Note: the PDK is modified. The flow below ran on ASAP7 with modified .lib files, in which the cells' delays, pin capacitances and power were randomly rescaled. The results are therefore not those of the original ASAP7. The other PDK files (.lef, .gds, wire RC) are unchanged.

### config.mk
export PLATFORM = asap7
export DESIGN_NAME = counter_tickgen
export DESIGN_NICKNAME = d
export VERILOG_FILES = /design/src/rtl/counter_tickgen_pkg.sv /design/src/rtl/counter_tickgen_ch.sv /design/src/rtl/counter_tickgen.sv
export SDC_FILE = /design/constraint.sdc
export NUM_CORES = 1
export LEC_CHECK = 0
export BC_NLDM_LIB_FILES = /design/modified/asap7sc7p5t_AO_RVT_FF_nldm_211120.lib /design/modified/asap7sc7p5t_INVBUF_RVT_FF_nldm_220122.lib /design/modified/asap7sc7p5t_OA_RVT_FF_nldm_211120.lib /design/modified/asap7sc7p5t_SIMPLE_RVT_FF_nldm_211120.lib /design/modified/asap7sc7p5t_SEQ_RVT_FF_nldm_220123.lib
export BUFFER_PORTS_ARGS = -buffer_cell BUFx2_ASAP7_75t_R
export CAP_MARGIN = 20
export CELL_PAD_IN_SITES_DETAIL_PLACEMENT = 1
export CELL_PAD_IN_SITES_GLOBAL_PLACEMENT = 1
export CORE_MARGIN = 1.2
export CORE_UTILIZATION = 51
export CORNER = BC
export CTS_CLUSTER_SIZE = 24
export DETAILED_ROUTE_END_ITERATION = 8
export PLACE_DENSITY = 0.94
export SETUP_SLACK_MARGIN = 50.0
export SLEW_MARGIN = 40
export SYNTH_ARGS = -nofsm -noshare
export SYNTH_HDL_FRONTEND = slang
export SYNTH_SLANG_ARGS = --single-unit
### constraint.sdc
# times in ps, capacitances in fF
create_clock -name i_clk -period 600 [get_ports i_clk]
set_clock_uncertainty 10 [all_clocks]
set_input_delay 30 -clock i_clk [delete_from_list [all_inputs] [get_ports i_clk]]
set_output_delay 30 -clock i_clk [all_outputs]
set_load 3 [all_outputs]
### src/rtl/counter_tickgen_pkg.sv
// counter_tickgen_pkg: shared source-range helpers and edge-mode encodings
package counter_tickgen_pkg;
    typedef enum logic [1:0] {
        EDGE_RISE = 2'b00,
        EDGE_FALL = 2'b01,
        EDGE_BOTH = 2'b10,
        EDGE_RSVD = 2'b11
    } edge_mode_e;

    function automatic int sel_width(input int n_int, input int n_ext, input int n_ch);
        return $clog2(n_int + n_ext + n_ch);
    endfunction

    function automatic int ext_base(input int n_int);
        return n_int;
    endfunction

    function automatic int ovf_base(input int n_int, input int n_ext);
        return n_int + n_ext;
    endfunction
endpackage

### src/rtl/counter_tickgen_ch.sv
// counter_tickgen_ch: per-channel shadow config, source select, edge qualify and prescaler
module counter_tickgen_ch
    import counter_tickgen_pkg::*;
#(
    parameter int CH      = 0,
    parameter int NUM_CH  = 4,
    parameter int NUM_INT = 2,
    parameter int NUM_EXT = 3,
    parameter int PRESC_W = 8,
    parameter int SEL_W   = 4
) (
    input  logic               i_clk,
    input  logic               i_rstn,
    input  logic [NUM_INT-1:0] i_int_tick,
    input  logic [NUM_EXT-1:0] i_ext_lvl,
    input  logic [NUM_EXT-1:0] i_ext_prev,
    input  logic [NUM_CH-1:0]  i_cnt_ovf,
    input  logic               i_ch_en,
    input  logic [SEL_W-1:0]   i_src_sel,
    input  logic [1:0]         i_edge_mode,
    input  logic [PRESC_W-1:0] i_presc,
    output logic               o_tick,
    output logic               o_ch_start,
    output logic               o_ch_active
);
    logic [SEL_W-1:0]   sel;
    edge_mode_e         mode;
    logic [PRESC_W-1:0] presc;
    logic [PRESC_W-1:0] cnt;
    logic               ev;
    logic               run;

    assign run = i_ch_en && o_ch_active;

    always_comb begin
        ev = 1'b0;
        for (int i = 0; i < NUM_INT; i++)
            if (sel == SEL_W'(i)) ev = i_int_tick[i];
        for (int i = 0; i < NUM_EXT; i++)
            if (sel == SEL_W'(ext_base(NUM_INT) + i))
                ev = mode == EDGE_FALL ? (!i_ext_lvl[i] && i_ext_prev[i]) :
                     mode == EDGE_BOTH ? (i_ext_lvl[i] ^ i_ext_prev[i]) :
                                         (i_ext_lvl[i] && !i_ext_prev[i]);
        for (int i = 0; i < NUM_CH; i++)
            if (sel == SEL_W'(ovf_base(NUM_INT, NUM_EXT) + i))
                ev = i_cnt_ovf[i] && (i != CH);
    end

    always_ff @(posedge i_clk or negedge i_rstn) begin
        if (!i_rstn) begin
            sel         <= '0;
            mode        <= EDGE_RISE;
            presc       <= '0;
            cnt         <= '0;
            o_tick      <= 1'b0;
            o_ch_start  <= 1'b0;
            o_ch_active <= 1'b0;
        end else begin
            if (!run) begin
                sel   <= i_src_sel;
                mode  <= edge_mode_e'(i_edge_mode);
                presc <= i_presc;
            end
            o_ch_start  <= i_ch_en && !o_ch_active;
            o_ch_active <= i_ch_en;
            o_tick      <= run && ev && cnt == presc;
            cnt         <= !run ? '0 : !ev ? cnt : cnt == presc ? '0 : cnt + 1'b1;
        end
    end
endmodule

### src/rtl/counter_tickgen.sv
// counter_tickgen: shared external synchronisers feeding NUM_CH tick-generating channels
module counter_tickgen
    import counter_tickgen_pkg::*;
#(
    parameter int NUM_CH      = 4,
    parameter int NUM_INT     = 2,
    parameter int NUM_EXT     = 3,
    parameter int PRESC_W     = 8,
    parameter int SYNC_STAGES = 2,
    parameter int SEL_W       = sel_width(NUM_INT, NUM_EXT, NUM_CH)
) (
    input  logic                      i_clk,
    input  logic                      i_rstn,
    input  logic [NUM_INT-1:0]        i_int_tick,
    input  logic [NUM_EXT-1:0]        i_ext_src,
    input  logic [NUM_CH-1:0]         i_cnt_ovf,
    input  logic [NUM_CH-1:0]         i_ch_en,
    input  logic [NUM_CH*SEL_W-1:0]   i_src_sel,
    input  logic [NUM_CH*2-1:0]       i_edge_mode,
    input  logic [NUM_CH*PRESC_W-1:0] i_presc,
    output logic [NUM_CH-1:0]         o_tick,
    output logic [NUM_CH-1:0]         o_ch_start,
    output logic [NUM_CH-1:0]         o_ch_active
);
    logic [SYNC_STAGES-1:0][NUM_EXT-1:0] sync;
    logic [NUM_EXT-1:0]                  hist;

    always_ff @(posedge i_clk or negedge i_rstn) begin
        if (!i_rstn) begin
            sync <= '0;
            hist <= '0;
        end else begin
            sync <= {sync[SYNC_STAGES-2:0], i_ext_src};
            hist <= sync[SYNC_STAGES-1];
        end
    end

    for (genvar c = 0; c < NUM_CH; c++) begin : g_ch
        counter_tickgen_ch #(
            .CH      (c),
            .NUM_CH  (NUM_CH),
            .NUM_INT (NUM_INT),
            .NUM_EXT (NUM_EXT),
            .PRESC_W (PRESC_W),
            .SEL_W   (SEL_W)
        ) u_ch (
            .i_clk       (i_clk),
            .i_rstn      (i_rstn),
            .i_int_tick  (i_int_tick),
            .i_ext_lvl   (sync[SYNC_STAGES-1]),
            .i_ext_prev  (hist),
            .i_cnt_ovf   (i_cnt_ovf),
            .i_ch_en     (i_ch_en[c]),
            .i_src_sel   (i_src_sel[c*SEL_W +: SEL_W]),
            .i_edge_mode (i_edge_mode[c*2 +: 2]),
            .i_presc     (i_presc[c*PRESC_W +: PRESC_W]),
            .o_tick      (o_tick[c]),
            .o_ch_start  (o_ch_start[c]),
            .o_ch_active (o_ch_active[c])
        );
    end
endmodule

### asap7_excerpts/config.mk
# Excerpt of asap7/config.mk
# The design's config.mk overrides what is set with ?=.
export DONT_USE_CELLS          = *x1p*_ASAP7* *xp*_ASAP7*
export DONT_USE_CELLS          += SDF* ICG*
export PLACE_DENSITY ?= 0.60
export MIN_ROUTING_LAYER       ?= M2
export MIN_CLK_ROUTING_LAYER   ?= M4
export MAX_ROUTING_LAYER       ?= M7
### asap7_excerpts/tech.lef
# Excerpt of asap7/lef/asap7_tech_1x_201209.lef
LAYER M2
  TYPE ROUTING ;
  DIRECTION HORIZONTAL ;
  WIDTH 0.018 ;
  PITCH 0.045 0.036 ;
END M2
LAYER M3
  TYPE ROUTING ;
  DIRECTION VERTICAL ;
  PITCH 0.036 ;
  WIDTH 0.018 ;
END M3
LAYER M4
  TYPE ROUTING ;
  DIRECTION HORIZONTAL ;
  PITCH 0.048 ;
  WIDTH 0.024 ;
END M4
LAYER M5
  TYPE ROUTING ;
  DIRECTION VERTICAL ;
  PITCH 0.048 ;
  WIDTH 0.024 ;
END M5
LAYER M6
  TYPE ROUTING ;
  DIRECTION HORIZONTAL ;
  PITCH 0.064 ;
  WIDTH 0.032 ;
END M6
LAYER M7
  TYPE ROUTING ;
  DIRECTION VERTICAL ;
  PITCH 0.064 ;
  WIDTH 0.032 ;
  TYPE ROUTING ;
  DIRECTION VERTICAL ;
END M7
# Excerpt of asap7/lef/asap7sc7p5t_28_R_1x_220121a.lef
SITE asap7sc7p5t
  CLASS CORE ;
  SIZE 0.054 BY 0.270 ;
END asap7sc7p5t
### asap7_excerpts/setRC.tcl
# Excerpt of asap7/setRC.tcl
# kohm/um and fF/um, for estimates until the routed wires are extracted.
set_layer_rc -layer M2 -resistance 4.62311E-02 -capacitance 1.84542E-01
set_layer_rc -layer M3 -resistance 3.63251E-02 -capacitance 1.53955E-01
set_layer_rc -layer M4 -resistance 2.03083E-02 -capacitance 1.89434E-01
set_layer_rc -layer M5 -resistance 1.93005E-02 -capacitance 1.71593E-01
set_layer_rc -layer M6 -resistance 1.18619E-02 -capacitance 1.76146E-01
set_layer_rc -layer M7 -resistance 1.25311E-02 -capacitance 1.47030E-01
set_wire_rc -signal -resistance 3.23151E-02 -capacitance 1.73323E-01
set_wire_rc -clock -resistance 5.13971E-02 -capacitance 1.44549E-01
### asap7_excerpts/modified/cells.lib
/* Modified .lib (not the original ASAP7 values) */
/* An excerpt, not the whole library; the values are the modified ones that the flow read. Cells:
   for some kinds of gate, the type with the most instances after synthesis of run 1. It also covers
   part of the worst setup path after layout of run 1. Some of that path's arcs have their delay
   table, with only the index points near the path's slews and loads. Of an arc's conditions, only
   those that set its delay on the path are kept. Further tables are examples, with their first few
   index points only. All files have the units and conditions of the first. Everything else is left
   out. */
/* /design/modified/asap7sc7p5t_AO_RVT_FF_nldm_211120.lib (modified) */
library (asap7sc7p5t_AO_RVT_FF_nldm_211120) {
  delay_model : table_lookup;
  capacitive_load_unit (1,ff);
  leakage_power_unit : "1pW";
  time_unit : "1ps";
  voltage_unit : "1V";
  nom_voltage : 0.77;
  lu_table_template (delay_template_7x7_x1) {
    variable_1 : input_net_transition;
    variable_2 : total_output_net_capacitance;
  }
  power_lut_template (power_template_7x7_x1) {
    variable_1 : input_transition_time;
    variable_2 : total_output_net_capacitance;
  }
  cell (AO21x1_ASAP7_75t_R) {
    area : 0.08748;
    leakage_power () {
      value : 29.5254;
    }
    pin (Y) {
      direction : output;
      function : "(A1 * A2) + (B)";
      timing () {
        related_pin : "B";
        timing_sense : positive_unate;
        timing_type : combinational;
        when : "(!A1 * A2)";
        cell_fall (delay_template_7x7_x1) {
          index_1 ("10, 20");
          index_2 ("0.72, 1.44");
          values ( \
            "29.7863, 33.828", \
            "33.6502, 37.732" \
          );
        }
      }
      internal_power () {
        related_pin : "B";
        when : "(!A1 * !A2)";
        rise_power (power_template_7x7_x1) {
          index_1 ("5, 10, 20");
          index_2 ("0.72, 1.44, 2.88");
          values ( \
            "0.114598, 0.119989, 0.124665", \
            "0.109095, 0.113532, 0.118371", \
            "0.105874, 0.109895, 0.115006" \
          );
        }
      }
    }
    pin (A1) {
      direction : input;
      capacitance : 0.465006;
      rise_capacitance : 0.465006;
      fall_capacitance : 0.458698;
    }
    pin (A2) {
      direction : input;
      capacitance : 0.47563;
      rise_capacitance : 0.47563;
      fall_capacitance : 0.475501;
    }
    pin (B) {
      direction : input;
      capacitance : 0.475847;
      rise_capacitance : 0.470113;
      fall_capacitance : 0.475847;
    }
  }
  cell (AO22x2_ASAP7_75t_R) {
    area : 0.1458;
    pin (Y) {
      direction : output;
      function : "(A1 * A2) + (B1 * B2)";
      timing () {
        related_pin : "A1";
        timing_sense : positive_unate;
        timing_type : combinational;
        when : "(A2 * !B1 * B2)";
        cell_fall (delay_template_7x7_x1) {
          index_1 ("20, 40");
          index_2 ("1.44, 2.88");
          values ( \
            "42.3413, 46.9909", \
            "49.6936, 54.4751" \
          );
        }
      }
    }
    pin (A1) {
      direction : input;
      capacitance : 0.429528;
      rise_capacitance : 0.429528;
      fall_capacitance : 0.42926;
    }
    pin (A2) {
      direction : input;
      capacitance : 0.466832;
      rise_capacitance : 0.461255;
      fall_capacitance : 0.466832;
    }
    pin (B1) {
      direction : input;
      capacitance : 0.457036;
      rise_capacitance : 0.457036;
      fall_capacitance : 0.451378;
    }
    pin (B2) {
      direction : input;
      capacitance : 0.486574;
      rise_capacitance : 0.486574;
      fall_capacitance : 0.486548;
    }
  }
}
/* /design/modified/asap7sc7p5t_INVBUF_RVT_FF_nldm_220122.lib (modified) */
library (asap7sc7p5t_INVBUF_RVT_FF_nldm_211120) {
  lu_table_template (delay_template_7x7_x1) {
    variable_1 : input_net_transition;
    variable_2 : total_output_net_capacitance;
  }
  cell (BUFx2_ASAP7_75t_R) {
    area : 0.0729;
    leakage_power () {
      value : 46.9684;
    }
    pin (Y) {
      direction : output;
      function : "A";
      timing () {
        related_pin : "A";
        timing_sense : positive_unate;
        timing_type : combinational;
        cell_rise (delay_template_7x7_x1) {
          index_1 ("5, 10");
          index_2 ("1.44, 2.88, 5.76");
          values ( \
            "14.373, 16.9633, 21.5565", \
            "16.1, 18.6837, 23.2798" \
          );
        }
      }
    }
    pin (A) {
      direction : input;
      capacitance : 0.484715;
      rise_capacitance : 0.484715;
      fall_capacitance : 0.484433;
    }
  }
  cell (INVx1_ASAP7_75t_R) {
    area : 0.04374;
    leakage_power () {
      value : 22.8313;
    }
    pin (Y) {
      direction : output;
      function : "!A";
      timing () {
        related_pin : "A";
        timing_sense : negative_unate;
        timing_type : combinational;
        cell_rise (delay_template_7x7_x1) {
          index_1 ("5, 10");
          index_2 ("0.72, 1.44, 2.88");
          values ( \
            "7.82505, 10.8004, 16.6267", \
            "10.0519, 13.3341, 19.1341" \
          );
        }
      }
    }
    pin (A) {
      direction : input;
      capacitance : 0.608507;
      rise_capacitance : 0.608473;
      fall_capacitance : 0.608507;
    }
  }
}
/* /design/modified/asap7sc7p5t_OA_RVT_FF_nldm_211120.lib (modified) */
library (asap7sc7p5t_OA_RVT_FF_nldm_211120) {
  lu_table_template (delay_template_7x7_x1) {
    variable_1 : input_net_transition;
    variable_2 : total_output_net_capacitance;
  }
  cell (OA211x2_ASAP7_75t_R) {
    area : 0.11664;
    leakage_power () {
      value : 76.909;
    }
    pin (Y) {
      direction : output;
      function : "(A1 * B * C) + (A2 * B * C)";
    }
    pin (A1) {
      direction : input;
      capacitance : 0.405875;
      rise_capacitance : 0.402479;
      fall_capacitance : 0.405875;
    }
    pin (A2) {
      direction : input;
      capacitance : 0.427814;
      rise_capacitance : 0.42755;
      fall_capacitance : 0.427814;
    }
    pin (B) {
      direction : input;
      capacitance : 0.327763;
      rise_capacitance : 0.327763;
      fall_capacitance : 0.322718;
    }
    pin (C) {
      direction : input;
      capacitance : 0.335446;
      rise_capacitance : 0.335446;
      fall_capacitance : 0.329356;
    }
  }
  cell (OA31x2_ASAP7_75t_R) {
    area : 0.2187;
    pin (Y) {
      direction : output;
      function : "(A1 * B1) + (A2 * B1) + (A3 * B1)";
      timing () {
        related_pin : "A3";
        timing_sense : positive_unate;
        timing_type : combinational;
        cell_fall (delay_template_7x7_x1) {
          index_1 ("10, 20");
          index_2 ("1.44, 2.88, 5.76");
          values ( \
            "18.5505, 21.1751, 25.5309", \
            "21.4051, 24.0195, 28.343" \
          );
        }
      }
    }
    pin (A1) {
      direction : input;
      capacitance : 0.732644;
      rise_capacitance : 0.719048;
      fall_capacitance : 0.732644;
    }
    pin (A2) {
      direction : input;
      capacitance : 0.735874;
      rise_capacitance : 0.72394;
      fall_capacitance : 0.735874;
    }
    pin (A3) {
      direction : input;
      capacitance : 0.869017;
      rise_capacitance : 0.869017;
      fall_capacitance : 0.867825;
    }
    pin (B1) {
      direction : input;
      capacitance : 0.417123;
      rise_capacitance : 0.417123;
      fall_capacitance : 0.41148;
    }
  }
}
/* /design/modified/asap7sc7p5t_SIMPLE_RVT_FF_nldm_211120.lib (modified) */
library (asap7sc7p5t_SIMPLE_RVT_FF_nldm_250407) {
  lu_table_template (delay_template_7x7) {
    variable_1 : input_net_transition;
    variable_2 : total_output_net_capacitance;
  }
  power_lut_template (power_template_7x7) {
    variable_1 : input_transition_time;
    variable_2 : total_output_net_capacitance;
  }
  cell (AND2x2_ASAP7_75t_R) {
    area : 0.08748;
    pin (Y) {
      direction : output;
      function : "(A * B)";
      timing () {
        related_pin : "A";
        timing_sense : positive_unate;
        timing_type : combinational;
        cell_fall (delay_template_7x7) {
          index_1 ("40, 80, 160");
          index_2 ("1.44, 2.88, 5.76");
          values ( \
            "44.3944, 48.5663, 55.5182", \
            "57.5958, 62.1158, 69.339", \
            "76.6465, 81.6763, 89.4627" \
          );
        }
      }
      timing () {
        related_pin : "B";
        timing_sense : positive_unate;
        timing_type : combinational;
        cell_fall (delay_template_7x7) {
          index_1 ("5, 10, 20, 40, 80");
          index_2 ("1.44, 2.88, 5.76");
          values ( \
            "24.655, 28.6255, 35.3876", \
            "27.5616, 31.5324, 38.3007", \
            "33.2222, 37.1659, 43.964", \
            "41.7359, 45.929, 52.8988", \
            "53.7726, 58.2912, 65.624" \
          );
        }
      }
    }
    pin (A) {
      direction : input;
      capacitance : 0.542906;
      rise_capacitance : 0.542906;
      fall_capacitance : 0.532067;
    }
    pin (B) {
      direction : input;
      capacitance : 0.553931;
      rise_capacitance : 0.553093;
      fall_capacitance : 0.553931;
    }
  }
  cell (AND3x1_ASAP7_75t_R) {
    area : 0.08748;
    cell_leakage_power : 47.0721;
    leakage_power () {
      value : 47.0721;
    }
    pin (Y) {
      direction : output;
      function : "(A * B * C)";
      internal_power () {
        related_pin : "C";
        rise_power (power_template_7x7) {
          index_1 ("5, 10");
          index_2 ("0.72, 1.44");
          values ( \
            "0.181062, 0.185979", \
            "0.175724, 0.180588" \
          );
        }
      }
    }
    pin (A) {
      direction : input;
      capacitance : 0.627189;
      rise_capacitance : 0.626325;
      fall_capacitance : 0.627189;
    }
    pin (B) {
      direction : input;
      capacitance : 0.587949;
      rise_capacitance : 0.587949;
      fall_capacitance : 0.577225;
    }
    pin (C) {
      direction : input;
      capacitance : 0.6196;
      rise_capacitance : 0.6196;
      fall_capacitance : 0.608139;
    }
  }
  cell (NAND2x1_ASAP7_75t_R) {
    area : 0.08748;
    cell_leakage_power : 33.5905;
    leakage_power () {
      value : 33.5905;
    }
    pin (Y) {
      direction : output;
      function : "(!A) + (!B)";
      timing () {
        related_pin : "A";
        timing_sense : negative_unate;
        timing_type : combinational;
        cell_rise (delay_template_7x7) {
          index_1 ("5, 10");
          index_2 ("0.72, 1.44");
          values ( \
            "8.91818, 11.2208", \
            "10.8031, 13.1194" \
          );
        }
      }
    }
    pin (A) {
      direction : input;
      capacitance : 0.884764;
      rise_capacitance : 0.884764;
      fall_capacitance : 0.857154;
    }
    pin (B) {
      direction : input;
      capacitance : 0.886051;
      rise_capacitance : 0.884731;
      fall_capacitance : 0.886051;
    }
  }
  cell (NOR2x1_ASAP7_75t_R) {
    area : 0.08748;
    cell_leakage_power : 22.9365;
    leakage_power () {
      value : 22.9365;
    }
    pin (Y) {
      direction : output;
      function : "(!A * !B)";
      timing () {
        related_pin : "A";
        timing_sense : negative_unate;
        timing_type : combinational;
        cell_rise (delay_template_7x7) {
          index_1 ("5, 10, 20");
          index_2 ("0.72, 1.44");
          values ( \
            "8.64918, 11.0573", \
            "10.2028, 12.6877", \
            "12.2043, 15.167" \
          );
        }
      }
    }
    pin (A) {
      direction : input;
      capacitance : 1.12212;
      rise_capacitance : 1.08433;
      fall_capacitance : 1.12212;
    }
    pin (B) {
      direction : input;
      capacitance : 1.13732;
      rise_capacitance : 1.13732;
      fall_capacitance : 1.1353;
    }
  }
  cell (OR3x1_ASAP7_75t_R) {
    area : 0.08748;
    cell_leakage_power : 47.3244;
    leakage_power () {
      value : 47.3244;
    }
    pin (Y) {
      direction : output;
      function : "(A) + (B) + (C)";
    }
    pin (A) {
      direction : input;
      capacitance : 0.496808;
      rise_capacitance : 0.496808;
      fall_capacitance : 0.495875;
    }
    pin (B) {
      direction : input;
      capacitance : 0.466022;
      rise_capacitance : 0.45711;
      fall_capacitance : 0.466022;
    }
    pin (C) {
      direction : input;
      capacitance : 0.491164;
      rise_capacitance : 0.481204;
      fall_capacitance : 0.491164;
    }
  }
  cell (OR5x1_ASAP7_75t_R) {
    area : 0.11664;
    pin (Y) {
      direction : output;
      function : "(A) + (B) + (C) + (D) + (E)";
      timing () {
        related_pin : "A";
        timing_sense : positive_unate;
        timing_type : combinational;
        cell_fall (delay_template_7x7) {
          index_1 ("5, 10");
          index_2 ("2.88, 5.76, 11.52");
          values ( \
            "35.4778, 44.574, 60.3295", \
            "36.5434, 45.6437, 61.4079" \
          );
        }
      }
    }
    pin (A) {
      direction : input;
      capacitance : 0.431178;
      rise_capacitance : 0.431178;
      fall_capacitance : 0.429731;
    }
    pin (B) {
      direction : input;
      capacitance : 0.397083;
      rise_capacitance : 0.388424;
      fall_capacitance : 0.397083;
    }
    pin (C) {
      direction : input;
      capacitance : 0.39556;
      rise_capacitance : 0.386481;
      fall_capacitance : 0.39556;
    }
    pin (D) {
      direction : input;
      capacitance : 0.395869;
      rise_capacitance : 0.386084;
      fall_capacitance : 0.395869;
    }
    pin (E) {
      direction : input;
      capacitance : 0.426853;
      rise_capacitance : 0.416445;
      fall_capacitance : 0.426853;
    }
  }
  cell (TIEHIx1_ASAP7_75t_R) {
    area : 0.04374;
    cell_leakage_power : 0.596744;
    leakage_power () {
      value : 0.596744;
    }
    pin (H) {
      direction : output;
      function : "1";
    }
  }
  cell (XOR2x2_ASAP7_75t_R) {
    area : 0.16038;
    cell_leakage_power : 88.3232;
    leakage_power () {
      value : 88.3232;
    }
    pin (Y) {
      direction : output;
      function : "(A * !B) + (!A * B)";
      timing () {
        related_pin : "A";
        timing_sense : non_unate;
        timing_type : combinational;
        cell_rise (delay_template_7x7) {
          index_1 ("5, 10, 20");
          index_2 ("1.44, 2.88, 5.76");
          values ( \
            "26.5221, 29.4904, 34.5433", \
            "28.2068, 31.1799, 36.2318", \
            "31.1368, 34.1123, 39.1674" \
          );
        }
      }
    }
    pin (A) {
      direction : input;
      capacitance : 0.756828;
      rise_capacitance : 0.698226;
      fall_capacitance : 0.756828;
    }
    pin (B) {
      direction : input;
      capacitance : 0.822122;
      rise_capacitance : 0.822122;
      fall_capacitance : 0.817152;
    }
  }
}
/* /design/modified/asap7sc7p5t_SEQ_RVT_FF_nldm_220123.lib (modified) */
library (asap7sc7p5t_SEQ_RVT_FF_nldm_220123) {
  lu_table_template (delay_template_7x7) {
    variable_1 : input_net_transition;
    variable_2 : total_output_net_capacitance;
  }
  power_lut_template (passive_power_template_7x1) {
    variable_1 : input_transition_time;
  }
  cell (DFFASRHQNx1_ASAP7_75t_R) {
    area : 0.37908;
    leakage_power () {
      value : 133.47;
    }
    pin (QN) {
      direction : output;
      function : "IQN";
      timing () {
        related_pin : "CLK";
        timing_sense : non_unate;
        timing_type : rising_edge;
        cell_fall (delay_template_7x7) {
          index_1 ("10, 20, 40, 80");
          index_2 ("5.76, 11.52, 23.04");
          values ( \
            "103.106, 130.759, 180.081", \
            "108.099, 135.747, 185.059", \
            "115.478, 143.143, 192.516", \
            "125.281, 152.976, 202.377" \
          );
        }
      }
    }
    pin (CLK) {
      direction : input;
      capacitance : 0.513215;
      rise_capacitance : 0.513215;
      fall_capacitance : 0.513017;
      internal_power () {
        when : "(!D * !RESETN * !SETN * !QN)";
        rise_power (passive_power_template_7x1) {
          index_1 ("5, 10, 20");
          values ( \
            "0.257565, 0.253838, 0.250228" \
          );
        }
      }
    }
    pin (D) {
      direction : input;
      capacitance : 0.635898;
      rise_capacitance : 0.635898;
      fall_capacitance : 0.632921;
    }
    pin (RESETN) {
      direction : input;
      capacitance : 0.818967;
      rise_capacitance : 0.818967;
      fall_capacitance : 0.816309;
    }
    pin (SETN) {
      direction : input;
      capacitance : 1.18775;
      rise_capacitance : 1.18535;
      fall_capacitance : 1.18775;
    }
    ff (IQN,IQNN) {
      clear : "!SETN";
      clocked_on : "CLK";
      next_state : "!D";
      preset : "!RESETN";
    }
  }
}
(results with the modified .lib)
### Word-level counts from Yosys, hierarchy flattened

Cells that the tools add are included.
W data, S select, Z words.

| word-level totals | value |
|---|---|
| flip-flop bits (word level) | 109 |
| output and inout bits | 12 |

| cells by class | value |
|---|---|
| add/sub/neg operators | 4 |
| equal/unequal tests | 48 |
| multiplexer cells | 72 |
| bitwise logic cells | 3 |
| reduce and logical (&&, ||, !) cells | 36 |

Operator list:

| operator | count |
|---|---|
| $mux W8 | 12 |
| $eq A4 B3 Y1 const B | 16 |
| $mux W1 | 60 |
| $add A8 B1 Y8 const B | 4 |
| $eq A4 B2 Y1 const B | 8 |
| $eq A8 B8 Y1 | 4 |
| $logic_and A1 B1 Y1 | 22 |
| $eq A4 B1 Y1 const B | 4 |
| $eq A4 B4 Y1 const B | 4 |
| $logic_not A4 Y1 | 4 |
| $logic_not A1 Y1 | 10 |
| $eq A2 B1 Y1 const B | 4 |
| $eq A2 B2 Y1 const B | 4 |
| $ne A2 B1 Y1 const B | 4 |
| $xor A1 B1 Y1 | 3 |

### Logic depth before layout (Yosys ltp)

Gate-level depths: netlist of run 1.

| logic depth | value |
|---|---|
| depth after elaboration | 13 |
| gate-level depth with buffers | 9 |
| mapped depth without buffers | 7 |

### Cells and area by module

From an unflattened synthesis of run 1, not the netlist that was laid out.

| unflattened totals | value |
|---|---|
| cell total of the unflattened synthesis | 636 |
| area total of the unflattened synthesis | 89.711 um^2 |

Modules (own cells, without submodules):

| module | times used | cells each | area each (um^2) | seq. area each (um^2) |
|---|---|---|---|---|
| counter_tickgen_ch at g_ch[0].u_ch | 1 | 156 | 21.666 | 9.477 |
| counter_tickgen_ch at g_ch[1].u_ch | 1 | 155 | 21.549 | 9.477 |
| counter_tickgen_ch at g_ch[2].u_ch | 1 | 153 | 21.272 | 9.477 |
| counter_tickgen_ch at g_ch[3].u_ch | 1 | 153 | 21.112 | 9.477 |
| counter_tickgen | 1 | 19 | 4.112 | 3.412 |

### Worst setup path before layout of run 1

OpenSTA, ideal clock, no wires.

| timing path | value |
|---|---|
| path type | register -> register |
| from | register g_ch[3].u_ch.sel[1] |
| to | register g_ch[3].u_ch.cnt[0] |
| library setup time | 27.2 ps |
| arrival time | 337.8 ps |
| path slack | 224.9 ps |
| stages on the path, launching flop included | 9 |
| period minus slack after synthesis | 375.1 ps |
| path through | DFFASRHQNx1 -> AND2x2 -> AO21x1 -> AO21x1 -> AO32x1 -> OR3x1 -> BUFx3 -> NOR2x1 -> AO22x2 |

| on the way | value |
|---|---|
| cells in the longest elaborated chain, start to end | 11 |
| elaborated cells on any way between the ends | 19 |
| classes of those cells | eq/ne (9); mux (9); reduce/logical (1) |

Ends and longest elaborated chain:

| item | line | source |
|---|---|---|
| start: declaration | counter_tickgen_ch.sv:26 | `logic [SEL_W-1:0] sel;` |
| start signal: assignment | counter_tickgen_ch.sv:60 | `sel <= i_src_sel;` |
| $logic_not A4 Y1 | counter_tickgen_ch.sv:38 | `if (sel == SEL_W'(i)) ev = i_int_tick[i];` |
| $mux W1 (2 in series) | counter_tickgen_ch.sv:38 |  |
| $mux W1 (3 in series) | counter_tickgen_ch.sv:40 | `if (sel == SEL_W'(ext_base(NUM_INT) + i))` |
| $mux W1 (3 in series) | counter_tickgen_ch.sv:45 | `if (sel == SEL_W'(ovf_base(NUM_INT, NUM_EXT) + i))` |
| $mux W1 * | counter_tickgen_ch.sv:45 |  |
| $ne A2 B1 Y1 (no line) * | - |  |
| end signal: assignment | counter_tickgen_ch.sv:67 | `cnt <= !run ? '0 : !ev ? cnt : cnt == presc ? '0 : cnt + 1'b1;` |
| end: declaration | counter_tickgen_ch.sv:29 | `logic [PRESC_W-1:0] cnt;` |

Every way passes the cells marked *; elsewhere a longest branch is shown, timed or not.
A chain may end at the register's enable or synchronous reset.

### Final worst setup path of run 1

| timing path | value |
|---|---|
| from | register g_ch[2].u_ch.sel[0] |
| to | register g_ch[2].u_ch.cnt[6] |

| on the way | value |
|---|---|
| cells in the longest elaborated chain, start to end | 11 |
| elaborated cells on any way between the ends | 19 |
| classes of those cells | eq/ne (9); mux (9); reduce/logical (1) |

Ends and longest elaborated chain:

| item | line |
|---|---|
| start: declaration | counter_tickgen_ch.sv:26 |
| start signal: assignment | counter_tickgen_ch.sv:60 |
| $logic_not A4 Y1 | counter_tickgen_ch.sv:38 |
| $mux W1 (2 in series) | counter_tickgen_ch.sv:38 |
| $mux W1 (3 in series) | counter_tickgen_ch.sv:40 |
| $mux W1 (3 in series) | counter_tickgen_ch.sv:45 |
| $mux W1 * | counter_tickgen_ch.sv:45 |
| $ne A2 B1 Y1 (no line) * | - |
| end signal: assignment | counter_tickgen_ch.sv:67 |
| end: declaration | counter_tickgen_ch.sv:29 |

Marks and branches as above.

### Use of the excerpt's cells after synthesis of run 1

Instances and area:

| cell type | count | area of all instances (um^2) |
|---|---|---|
| DFFASRHQNx1 | 109 | 41.320 |
| AO21x1 | 77 | 6.736 |
| INVx1 | 72 | 3.149 |
| AND3x1 | 53 | 4.636 |
| NOR2x1 | 53 | 4.636 |
| BUFx2 | 33 | 2.406 |
| AND2x2 | 30 | 2.624 |
| XOR2x2 | 28 | 4.491 |
| NAND2x1 | 21 | 1.837 |
| OR3x1 | 19 | 1.662 |
| OA211x2 | 18 | 2.100 |
| OR5x1 | 5 | 0.583 |
| OA31x2 | 3 | 0.656 |
| AO22x2 | 2 | 0.292 |
| TIEHIx1 | 1 | 0.044 |
| types not in the excerpt (23) | 115 | 13.035 |
| total | 639 | 90.206 |

### Worst setup path after layout of run 1, arc by arc

With extracted wires. A load is pins plus wire; the timer also models wire resistance, so a delay can differ from the table's value at that load.

| start of the path | value |
|---|---|
| path type | register -> register |
| launch clock arrival | 55.1 ps |

Arcs:

| cell type | arc | edges | wire delay to the input (ps) | input slew (ps) | fanout | output load (fF) | cell delay (ps) | output arrival (ps) |
|---|---|---|---|---|---|---|---|---|
| DFFASRHQNx1 | CLK to QN | rise to fall | 0.0 | 25.6 | 8 | 6.14 | 111.7 | 166.8 |
| AND2x2 | A to Y | fall to fall | 0.4 | 77.4 | 1 | 0.75 | 54.6 | 221.8 |
| AO21x1 | B to Y | fall to fall | 0.1 | 14.3 | 1 | 1.00 | 33.0 | 254.8 |
| AND2x2 | B to Y | fall to fall | 0.1 | 17.2 | 1 | 0.99 | 30.4 | 285.3 |
| OA31x2 | A3 to Y | fall to fall | 0.1 | 14.3 | 2 | 1.34 | 19.6 | 305.0 |
| OR5x1 | A to Y | fall to fall | 0.1 | 9.7 | 10 | 10.43 | 57.5 | 362.5 |
| AND2x2 | B to Y | fall to fall | 1.7 | 68.8 | 6 | 3.72 | 56.7 | 421.0 |
| AO22x2 | A1 to Y | fall to fall | 0.6 | 26.3 | 1 | 0.78 | 42.5 | 464.0 |

| end of the path | value |
|---|---|
| arrival time | 464.1 ps |
| required time | 643.0 ps |
| path slack | 178.9 ps |

(results with the modified .lib)
==> impl_metrics.csv, run 1 <==
group,metric,value,unit
run_status,run_status,"completed",
synth,synth_comb_area_leader,"simple AND/OR/NAND/NOR gates",
grt,grt_max_degree,62,
pwr,power_frac_comb,25.5,%
sta,rsz0062_at_grt,"no",
route,post_drt_via_cell_ratio,6.99,
placement,portBuffers,82,
sta,hold_slack,2.67,ps
finish,fin_cells,1064,
synth,netlist_area,90.2,um2
clocking,clockBufferDepth,2,
worst_setup_path,cp_max_fo,10,
synth,synthSimpleGateAreaFrac,23.1,%
route,routed_wirelength,2340,um
sta,slew_viol_final,0,
clocking,cts_tree,"built",
grt,grtUsageTotal,11.4,%
synth,synth_cell_types,38,
sta,tns,0,ps
sta,min_period_over_period,70.2,%
pwr,peakVddDrop,1.98,mV
route,vias,7440,
die,die_w,15.7,um
grt,grt_overflow_total,0,
finish,nets,1034,
placement,gp_congestion,0.570,
worst_setup_path,slowest_stage,"DFFASRHQNx1",
die,rows,48,
synth,ys_ff_latch,109,
grt,grt_pass1_wl,3640,um
die,start_util,52.6,%
clocking,cts_root_buffer,"BUFx4",
finish,layout_commonest_cell,"BUFx2",
worst_setup_path,reg2reg_slack,179,ps
clocking,postCtsSetupRepairBufs,0,
grt,grt_pass1_vias,7128,
synth,synth_fa_ha_area_share,0,%
sta,period_minus_slack,421,ps
route,drc,0,
die,fp.dieH,15.7,um
synth,synth_xor_area_share,6.40,%
clocking,clk_latency,58,ps
synth,synth_seq_area_share,45.8,%
pwr,switching_share,42.1,%
synth,yosys_warnings,1,
hold_path,hold_class,"in2reg",
worst_setup_path,path_class,"reg2reg",
placement,dp_hpwl,1400,um
clocking,numCtsBuffers,9,
synth,synthArstFlopShare,100,%
route,drt-pass1-iter-count,3,
sta,setup_ws,179,ps
sta,hold_viol,0,
sta,fmax,2370,MHz
pwr,p_sw,0.000173,W
route,ant_nets,0,
finish,layout_common_cells,"240 x BUFx2, 109 x DFFASRHQNx1, 109 x TIEHIx1, 77 x AO21x1, 72 x INVx1",
route,wl_m2,812,um
synth,synthFlopType,"DFFASRHQNx1",
synth,synth-compound-area-share,17.3,%
worst_setup_path,cpMostUsedCell,"AND2x2",
pwr,power,0.000411,W
synth,synthCells,639,
pwr,p_per_area,3590,nW/um2
placement,dp_cells,887,
finish,drive_gt1_share,39.8,%
sta,tightest_slew,184,ps
worst_setup_path,crit_arrival,464,ps
worst_setup_path,end_kind,"flop",
worst_setup_path,worst_setup_path_start_kind,"flop",
die,io_pins,83,
sta,finalSetupViolCount,0,
pwr,leakagePower,34.0,nW
pwr,internal_power,0.000238,W
worst_setup_path,max_stage_delay,112,ps
clocking,cts_sinks,109,
route,dr_wl_m3,1250,um
die,die-area,246,um2
placement,place_ws,191,ps
pwr,power_frac_clock,31.1,%
finish,antennaDiodeCount,0,
sta,slew_headroom,42.4,%
worst_setup_path,crit_required,643,ps
route,route.m4.wl,205,um
route,wl_per_cell,2.20,um
clocking,cts_resized,0,
clocking,htree_levels,3,
synth,syn_avg_cell_area,0.141,um2
pwr,seqPwrFrac,43.4,%
die,core,171,um2
finish,areaGrowthSynthToFinish,27.0,%
route,drt_iter0_markers,171,
worst_setup_path,worstPathCellList,"AND2x2 > AO21x1 > AND2x2 > OA31x2 > OR5x1 > AND2x2 > AO22x2",
clocking,clkTransAtPathRegs,26,ps
run,maxCapViolCount,0,
final timing paths:
| check | startpoint | cells after the start | end |
|---|---|---|---|
| min in group asynchronous | i_rstn | 6 | g_ch[2].u_ch.cnt[0]$_DFFE_PN0P_ |
| max | g_ch[2].u_ch.sel[0]$_DFFE_PN0N_ | 7 | g_ch[2].u_ch.cnt[6]$_DFFE_PN0P_ |
| min reg2reg | sync[1]$_DFF_PN0_ | 1 | sync[4]$_DFF_PN0_ |
| max in group asynchronous | i_rstn | 8 | g_ch[0].u_ch.cnt[1]$_DFFE_PN0P_ |
| min | i_src_sel[10] | 4 | g_ch[2].u_ch.sel[2]$_DFFE_PN0N_ |
| max reg2reg | g_ch[2].u_ch.sel[0]$_DFFE_PN0N_ | 7 | g_ch[2].u_ch.cnt[6]$_DFFE_PN0P_ |
stage by stage:
stage / util, % / cell area [um2]
detailed placement: 58.7 / 101
CTS: 66.0 / 113
global route: 66.8 / 115
floorplan: - / 94.9
finish: 66.8 / 115
global placement: 58.7 / 101
routing by layer:
| layer | global-route usage, % | part of all wire, % | vias to the layer above |
|---|---|---|---|
| M7 | 0 | 0 | - |
| M6 | 0 | 0 | 0 |
| M5 | 3.06 | 3.1 | 0 |
| M4 | 1.88 | 8.8 | 61 |
| M3 | 25.2 | 53 | 549 |
| M2 | 25.1 | 35 | 4137 |
| M1 | - | - | 2693 |
state kept, by name, indices dropped and copies added (netlist names):
register               cells
g_ch.u_ch.mode             8
sync                       6
g_ch.u_ch.o_ch_start       4
g_ch.u_ch.o_ch_active      4
g_ch.u_ch.o_tick           4
g_ch.u_ch.presc           32
g_ch.u_ch.cnt             32
hist                       3
g_ch.u_ch.sel             16
cells in the mapped netlist (3+ instances only):
cell	n	share of area [%]
AND2x2	30	2.9
AO32x1	4	0.52
OR5x1	5	0.65
DFFASRHQNx1	109	46
AND4x1	19	2.1
OAI21x1	10	1.3
INVx1	72	3.5
NAND2x1	21	2.0
AND3x1	53	5.1
OR2x2	9	0.87
OR4x1	12	1.4
OA21x2	12	1.4
INVx2	5	0.32
AO21x2	4	0.45
BUFx2	33	2.7
AOI21x1	9	1.2
OAI22x1	6	0.97
XNOR2x2	8	1.4
BUFx6f	3	0.48
OA31x2	3	0.73
XOR2x2	28	5.0
NOR2x1	53	5.1
OA211x2	18	2.3
OR3x1	19	1.8
AO21x1	77	7.5
cell type report:
class	count	area (um2)
fill	1382	56.9
multi-input combinational	413	42.3
sequential	109	41.3
timing repair buffer	244	18.3
tie	109	4.77
inverter	77	3.44
tap	96	2.80
clock buffer	12	1.27
clock inverter	4	0.394
repair_timing:
action | CTS | global route
hold buffers | 149 | 10
endpoints found under the setup margin | 0 | 0
endpoints found under the hold margin | 116 | 13
worst max-delay path, delay by kind of cell, from the launching register on:
kind               cells  cell delay [ps]
AOI/OAI and AO/OA      3               95
DFF                    1              112
and+or+nand+nor        4              199
power by group through the flow:
| stage | Sequential (W) | Combinational, W | Clock (W) |
|---|---|---|---|
| 6_report | 0.000178 | 0.000105 | 0.000128 |
| 4_1_cts | 0.000177 | 0.0000985 | 0.000126 |
| 2_1_floorplan | 0.000178 | 0.0000680 | 0 |
| 3_5_place_dp | 0.000182 | 0.0000838 | 0 |
| 5_1_grt | 0.000179 | 0.000110 | 0.000135 |
| 3_3_place_gp | 0.000181 | 0.0000817 | 0 |
cells by family after synthesis:
| logic type | after synthesis |
|---|---|
| AND/OR/NAND/NOR | 228 |
| XOR/XNOR | 36 |
| buffers and inverters | 116 |
| flip-flops | 109 |
| AO/OA/AOI/OAI | 149 |
| other | 1 |
(Power assumes the default switching activity.)
==> inputs of run 2 (changes only) <==
CORE_UTILIZATION = 43   (was 51)
PLACE_DENSITY = 0.85   (was 0.94)
clock period = 373 ps   (was 600 ps; I/O delays follow)
(results with the modified .lib)
==> impl_metrics.csv, run 2 (synthesis gave the netlist of run 1 again) <==
group,metric,value,unit
grt,grt_pass1_vias,7453,
die,rows,53,
route,ant_nets,0,
finish,final_cell_area,128,um2
worst_setup_path,crit_arrival,380,ps
grt,grt_pass1_wl,3610,um
route,drc,0,
route,routed_wirelength,2400,um
placement,dpl_cell_area,105,um2
clocking,htree_levels,3,
placement,place_ws,3.73,ps
pwr,peakVddDrop,2.21,mV
worst_setup_path,reg2reg_slack,20,ps
hold_path,hold_path_depth,5,
placement,dp_hpwl,1390,um
finish,fin_util,61.9,%
sta,slew_headroom,76.4,%
route,vias,7720,
sta,period_minus_slack,353,ps
sta,tns,0,ps
worst_setup_path,worst_setup_path_start_kind,"flop",
pwr,internal_power,0.000404,W
grt,grtUsageTotal,9.71,%
placement,gp_congestion,0.569,
worst_setup_path,end_kind,"flop",
finish,antennaDiodeCount,0,
pwr,power,0.000711,W
route,drt_iter0_markers,174,
worst_setup_path,cp_max_fo,8,
pwr,p_per_area,5570,nW/um2
clocking,cts_root_buffer,"BUFx4",
clocking,clkTransAtPathRegs,30,ps
route,post_drt_via_cell_ratio,6.37,
route,wl_per_cell,1.98,um
clocking,clk_latency,60,ps
pwr,power_frac_comb,30.0,%
clocking,numCtsBuffers,9,
finish,nets,1171,
finish,layout_commonest_cell,"BUFx2",
finish,areaGrowthSynthToFinish,41.5,%
die,die-area,285,um2
run,maxCapViolCount,0,
placement,portBuffers,82,
hold_path,hold_class,"in2reg",
die,die_w,16.9,um
pwr,power_frac_clock,30.6,%
sta,finalSetupViolCount,0,
die,fp.dieH,16.9,um
grt,grt_overflow_total,0,
finish,drive_gt1_share,48.1,%
worst_setup_path,crit_required,399,ps
pwr,leakagePower,40.2,nW
finish,layout_common_cells,"300 x BUFx2, 109 x DFFASRHQNx1, 109 x TIEHIx1, 77 x AO21x1",
worst_setup_path,r2r_cells,8,
pwr,p_sw,0.000307,W
sta,tightest_slew,75.4,ps
die,io_pins,83,
sta,fmax,2830,MHz
sta,hold_viol,0,
pwr,switching_share,43.2,%
sta,slew_viol_final,0,
sta,rsz0062_at_grt,"yes",
clocking,clockBufferDepth,2,
die,core,206,um2
finish,largest_registers,"g_ch.u_ch.cnt (32), g_ch.u_ch.presc (32), g_ch.u_ch.sel (16)",
clocking,cts_tree,"built",
run_status,run_status,"completed",
sta,setup_ws,19.7,ps
grt,grt_max_degree,64,
route,drt-pass1-iter-count,4,
sta,min_period_over_period,94.7,%
die,start_util,43.7,%
pwr,seqPwrFrac,39.3,%
worst_setup_path,path_class,"reg2reg",
clocking,cts_sinks,109,
[run 2: path summary, 6_finish.rpt]
kind	from	end
max	g_ch[2].u_ch.sel[0]$_DFFE_PN0N_	g_ch[2].u_ch.cnt[5]$_DFFE_PN0P_
min	i_presc[3]	g_ch[0].u_ch.presc[3]$_DFFE_PN0N_
max reg2reg	g_ch[2].u_ch.sel[0]$_DFFE_PN0N_	g_ch[2].u_ch.cnt[5]$_DFFE_PN0P_
min reg2reg	sync[0]$_DFF_PN0_	sync[3]$_DFF_PN0_
max in group asynchronous	i_rstn	sync[5]$_DFF_PN0_
min in group asynchronous	i_rstn	g_ch[2].u_ch.cnt[0]$_DFFE_PN0P_
[run 2: critical path: stages, from the launching register on]
cell	delay, ps
DFFASRHQNx1	96
AND2x2	43
AO21x1	30
AND2x2	28
OA31x2	18
OR5x1	37
BUFx6f	23
AOI21x1	16
AO21x1	29
[run 2: area by class of cell]
class                   instances  area (um2)
fillers                      1632        78.7
multi-input cells             413        42.8
flip-flops and latches        109        41.3
repair buffers                381        30.0
tie cells                     109        4.77
inverters                      77        3.50
well taps                     106        3.09
clock inverters                 7        1.28
clock buffers                   9       0.919
[run 2: what timing repair did]
| item | in CTS | in global routing |
|---|---|---|
| pin swaps | 20 | 16 |
| setup buffers | 30 | 5 |
| setup endpoints to repair | 35 | 34 |
| hold endpoints to repair | 133 | 15 |
| resized for setup | 19 | 4 |
| hold buffers | 200 | 20 |
[run 2: routing by layer]
| layer | vias to the layer above | routed length [um] | GRT usage (%) |
|---|---|---|---|
| M7 | - | 0 | 0 |
| M6 | 0 | 0 | 0 |
| M5 | 0 | 57 | 1.96 |
| M4 | 64 | 166 | 2.41 |
| M3 | 384 | 1320 | 21.9 |
| M2 | 4305 | 853 | 20.7 |
| M1 | 2967 | - | - |
[run 2: power by group through the flow]
stage | Combinational [W] | Clock [W] | Sequential, W
after detailed placement | 0.000148 | 0 | 0.000288
after global placement | 0.000146 | 0 | 0.000287
after CTS | 0.000199 | 0.000221 | 0.000280
after global routing | 0.000226 | 0.000233 | 0.000281
after floorplan | 0.000110 | 0 | 0.000286
final | 0.000214 | 0.000218 | 0.000280
[run 2: per-stage QoR]
stage / std cells / hold WS, ps
final: 1211 / 1.85
after global routing: 1211 / 0.125
after CTS: 1184 / -40.7
after detailed placement: 938 / 3.87
after global placement: 938 / 3.84
after floorplan: 747 / -21.4
==> inputs of run 3 (changes only) <==
CORE_MARGIN = default   (was 1.2)
GPL_TIMING_DRIVEN = 0   (was default)
TNS_END_PERCENT = 1   (was default)
(results with the modified .lib)
==> impl_metrics.csv, run 3 (synthesis gave the netlist of run 1 again) <==
group,metric,value,unit
sta,slew_headroom,65.5,%
pwr,p_per_area,5610,nW/um2
grt,m3_usage,22.1,%
die,start_util,43.7,%
sta,slew_viol_final,0,
worst_setup_path,max_stage_delay,90,ps
run_status,run_status,"completed",
worst_setup_path,cp_num_buf_inv,2,
sta,finalSetupViolCount,0,
clocking,htree_levels,3,
grt,grt_pass1_vias,7309,
route,drt-pass1-iter-count,3,
placement,place_ws,-21.9,ps
pwr,internal_power,0.000393,W
finish,drive_gt1_share,46.1,%
sta,setup_ws,10.3,ps
route,vias,7390,
worst_setup_path,r2r-start,"g_ch[1].u_ch.cnt[7]$_DFFE_PN0P_",
worst_setup_path,worst_setup_path_start_kind,"flop",
sta,tightest_slew,111,ps
clocking,cts_tree,"built",
pwr,seqPwrFrac,40.2,%
pwr,switching_share,43.5,%
sta,hold_viol,0,
finish,fin_cells,1184,
die,core,206,um2
placement,dp_hpwl,1360,um
route,drc,0,
worst_setup_path,path_class,"reg2reg",
die,rows,53,
die,die-area,272,um2
placement,gp_congestion,0.546,
die,fp.dieH,16.5,um
clocking,cts_root_buffer,"BUFx4",
worst_setup_path,r2r_cells,8,
worst_setup_path,crit_arrival,413,ps
sta,rsz0062_at_grt,"yes",
finish,largest_registers,"g_ch.u_ch.cnt (32), g_ch.u_ch.presc (32), g_ch.u_ch.sel (16)",
grt,grtUsageTotal,9.94,%
worst_setup_path,startpoint,"g_ch[1].u_ch.cnt[7]$_DFFE_PN0P_",
clocking,numCtsBuffers,9,
sta,period_minus_slack,363,ps
finish,antennaDiodeCount,0,
hold_path,hold_class,"in2async",
clocking,clk_latency,60,ps
worst_setup_path,slowest_stage,"DFFASRHQNx1",
clocking,clockBufferDepth,2,
finish,nets,1144,
grt,globalRoutem4Util,1.80,%
worst_setup_path,reg2reg_slack,10,ps
sta,tns,0,ps
grt,grt_overflow_total,0,
worst_setup_path,critical_path.reg2reg.endpoint,"g_ch[1].u_ch.cnt[4]$_DFFE_PN0P_",
finish,layout_commonest_cell,"BUFx2",
sta,fmax,2760,MHz
finish,fin_util,60.2,%
placement,portBuffers,82,
worst_setup_path,worstPathCellList,"XNOR2x2 > AND4x1 > AND5x1 > NOR2x1 > INVx2 > OAI22x1 > AO32x1 > BUFx2",
pwr,power_frac_clock,31.5,%
grt,grt_max_degree,43,
sta,hold_slack,1.92,ps
route,ant_nets,0,
clocking,cts_sinks,109,
sta,min_period_over_period,97.2,%
grt,gr-usage-m2,21.8,%
grt,grt_busiest_layer,"M3",
pwr,leakagePower,37.7,nW
pwr,p_sw,0.000303,W
pwr,peakVddDrop,2.01,mV
route,post_drt_via_cell_ratio,6.24,
route,wl_per_cell,1.86,um
worst_setup_path,crit_required,423,ps
run,maxCapViolCount,0,
die,io_pins,83,
finish,areaGrowthSynthToFinish,37.6,%
route,routed_wirelength,2200,um
grt,grt_pass1_wl,3490,um
worst_setup_path,cp_max_fo,8,
clocking,clkTransAtPathRegs,34,ps
worst_setup_path,cp_top_family,"simple AND/OR/NAND/NOR gates",
route,drt_iter0_markers,131,
die,die_w,16.5,um
placement,dp_cells,937,
finish,layout_common_cells,"328 x BUFx2, 109 x DFFASRHQNx1, 109 x TIEHIx1, 77 x AO21x1, 70 x INVx1",
worst_setup_path,end_kind,"flop",
pwr,power_frac_comb,28.3,%
[run 3: cell types whose count changed in the layout (fill, tap and decap cells not counted), sizes merged]
cell and change:
BUF -27
[run 3: tightest hold or removal path: cells and delay by family]
family | cells | cell delay, ps
buffers and inverters | 6 | 112
[run 3: power groups by stage]
stage / Combinational [W] / Clock (W) / Sequential, W
3_5_place_dp: 0.000147 / 0 / 0.000289
6_report: 0.000197 / 0.000219 / 0.000280
4_1_cts: 0.000189 / 0.000221 / 0.000280
3_3_place_gp: 0.000144 / 0 / 0.000290
2_1_floorplan: 0.000110 / 0 / 0.000286
5_1_grt: 0.000208 / 0.000234 / 0.000282
[run 3: worst max-delay path by stage]
stage,endpoint,cells past startpoint
3_5_place_dp,g_ch[3].u_ch.cnt[0]$_DFFE_PN0P_,8
4_1_cts,g_ch[0].u_ch.cnt[4]$_DFFE_PN0P_,8
2_1_floorplan,g_ch[0].u_ch.cnt[1]$_DFFE_PN0P_,8
3_3_place_gp,g_ch[3].u_ch.cnt[0]$_DFFE_PN0P_,8
6_report,g_ch[1].u_ch.cnt[4]$_DFFE_PN0P_,8
5_1_grt,g_ch[1].u_ch.cnt[4]$_DFFE_PN0P_,8
[run 3: what timing repair did]
| item | 4_1_cts | 5_1_grt |
|---|---|---|
| endpoints found under the setup margin | 35 | 39 |
| resized for setup | 4 | 0 |
| hold buffers | 196 | 18 |
| endpoints found under the hold margin | 177 | 10 |
| pin swaps | 5 | 0 |
| setup buffers | 17 | 0 |
[run 3: per-layer routing]
| layer | vias to the layer above | wire length, um |
|---|---|---|
| M1 | 2913 | - |
| M2 | 4107 | 799 |
| M3 | 311 | 1200 |
| M4 | 59 | 148 |
| M5 | 0 | 57 |
| M6 | 0 | 0 |
| M7 | - | 0 |
[run 3: cell type report]
cell class	instances	area, um2
flip-flops and latches	109	41.3
inverters	77	3.47
clock buffers	9	0.919
fillers	1648	82.2
plain buffers	39	3.25
multi-input cells	413	42.3
tie cells	109	4.77
well taps	106	3.09
clock inverters	7	1.25
repair buffers	315	23.8
[run 3: metrics by stage]
stage               total power [W]  cell area (um2)
detailed placement         0.000436              105
CTS                        0.000690              123
global placement           0.000433              104
finish                     0.000696              124
global route               0.000724              124
floorplan                  0.000395             95.0
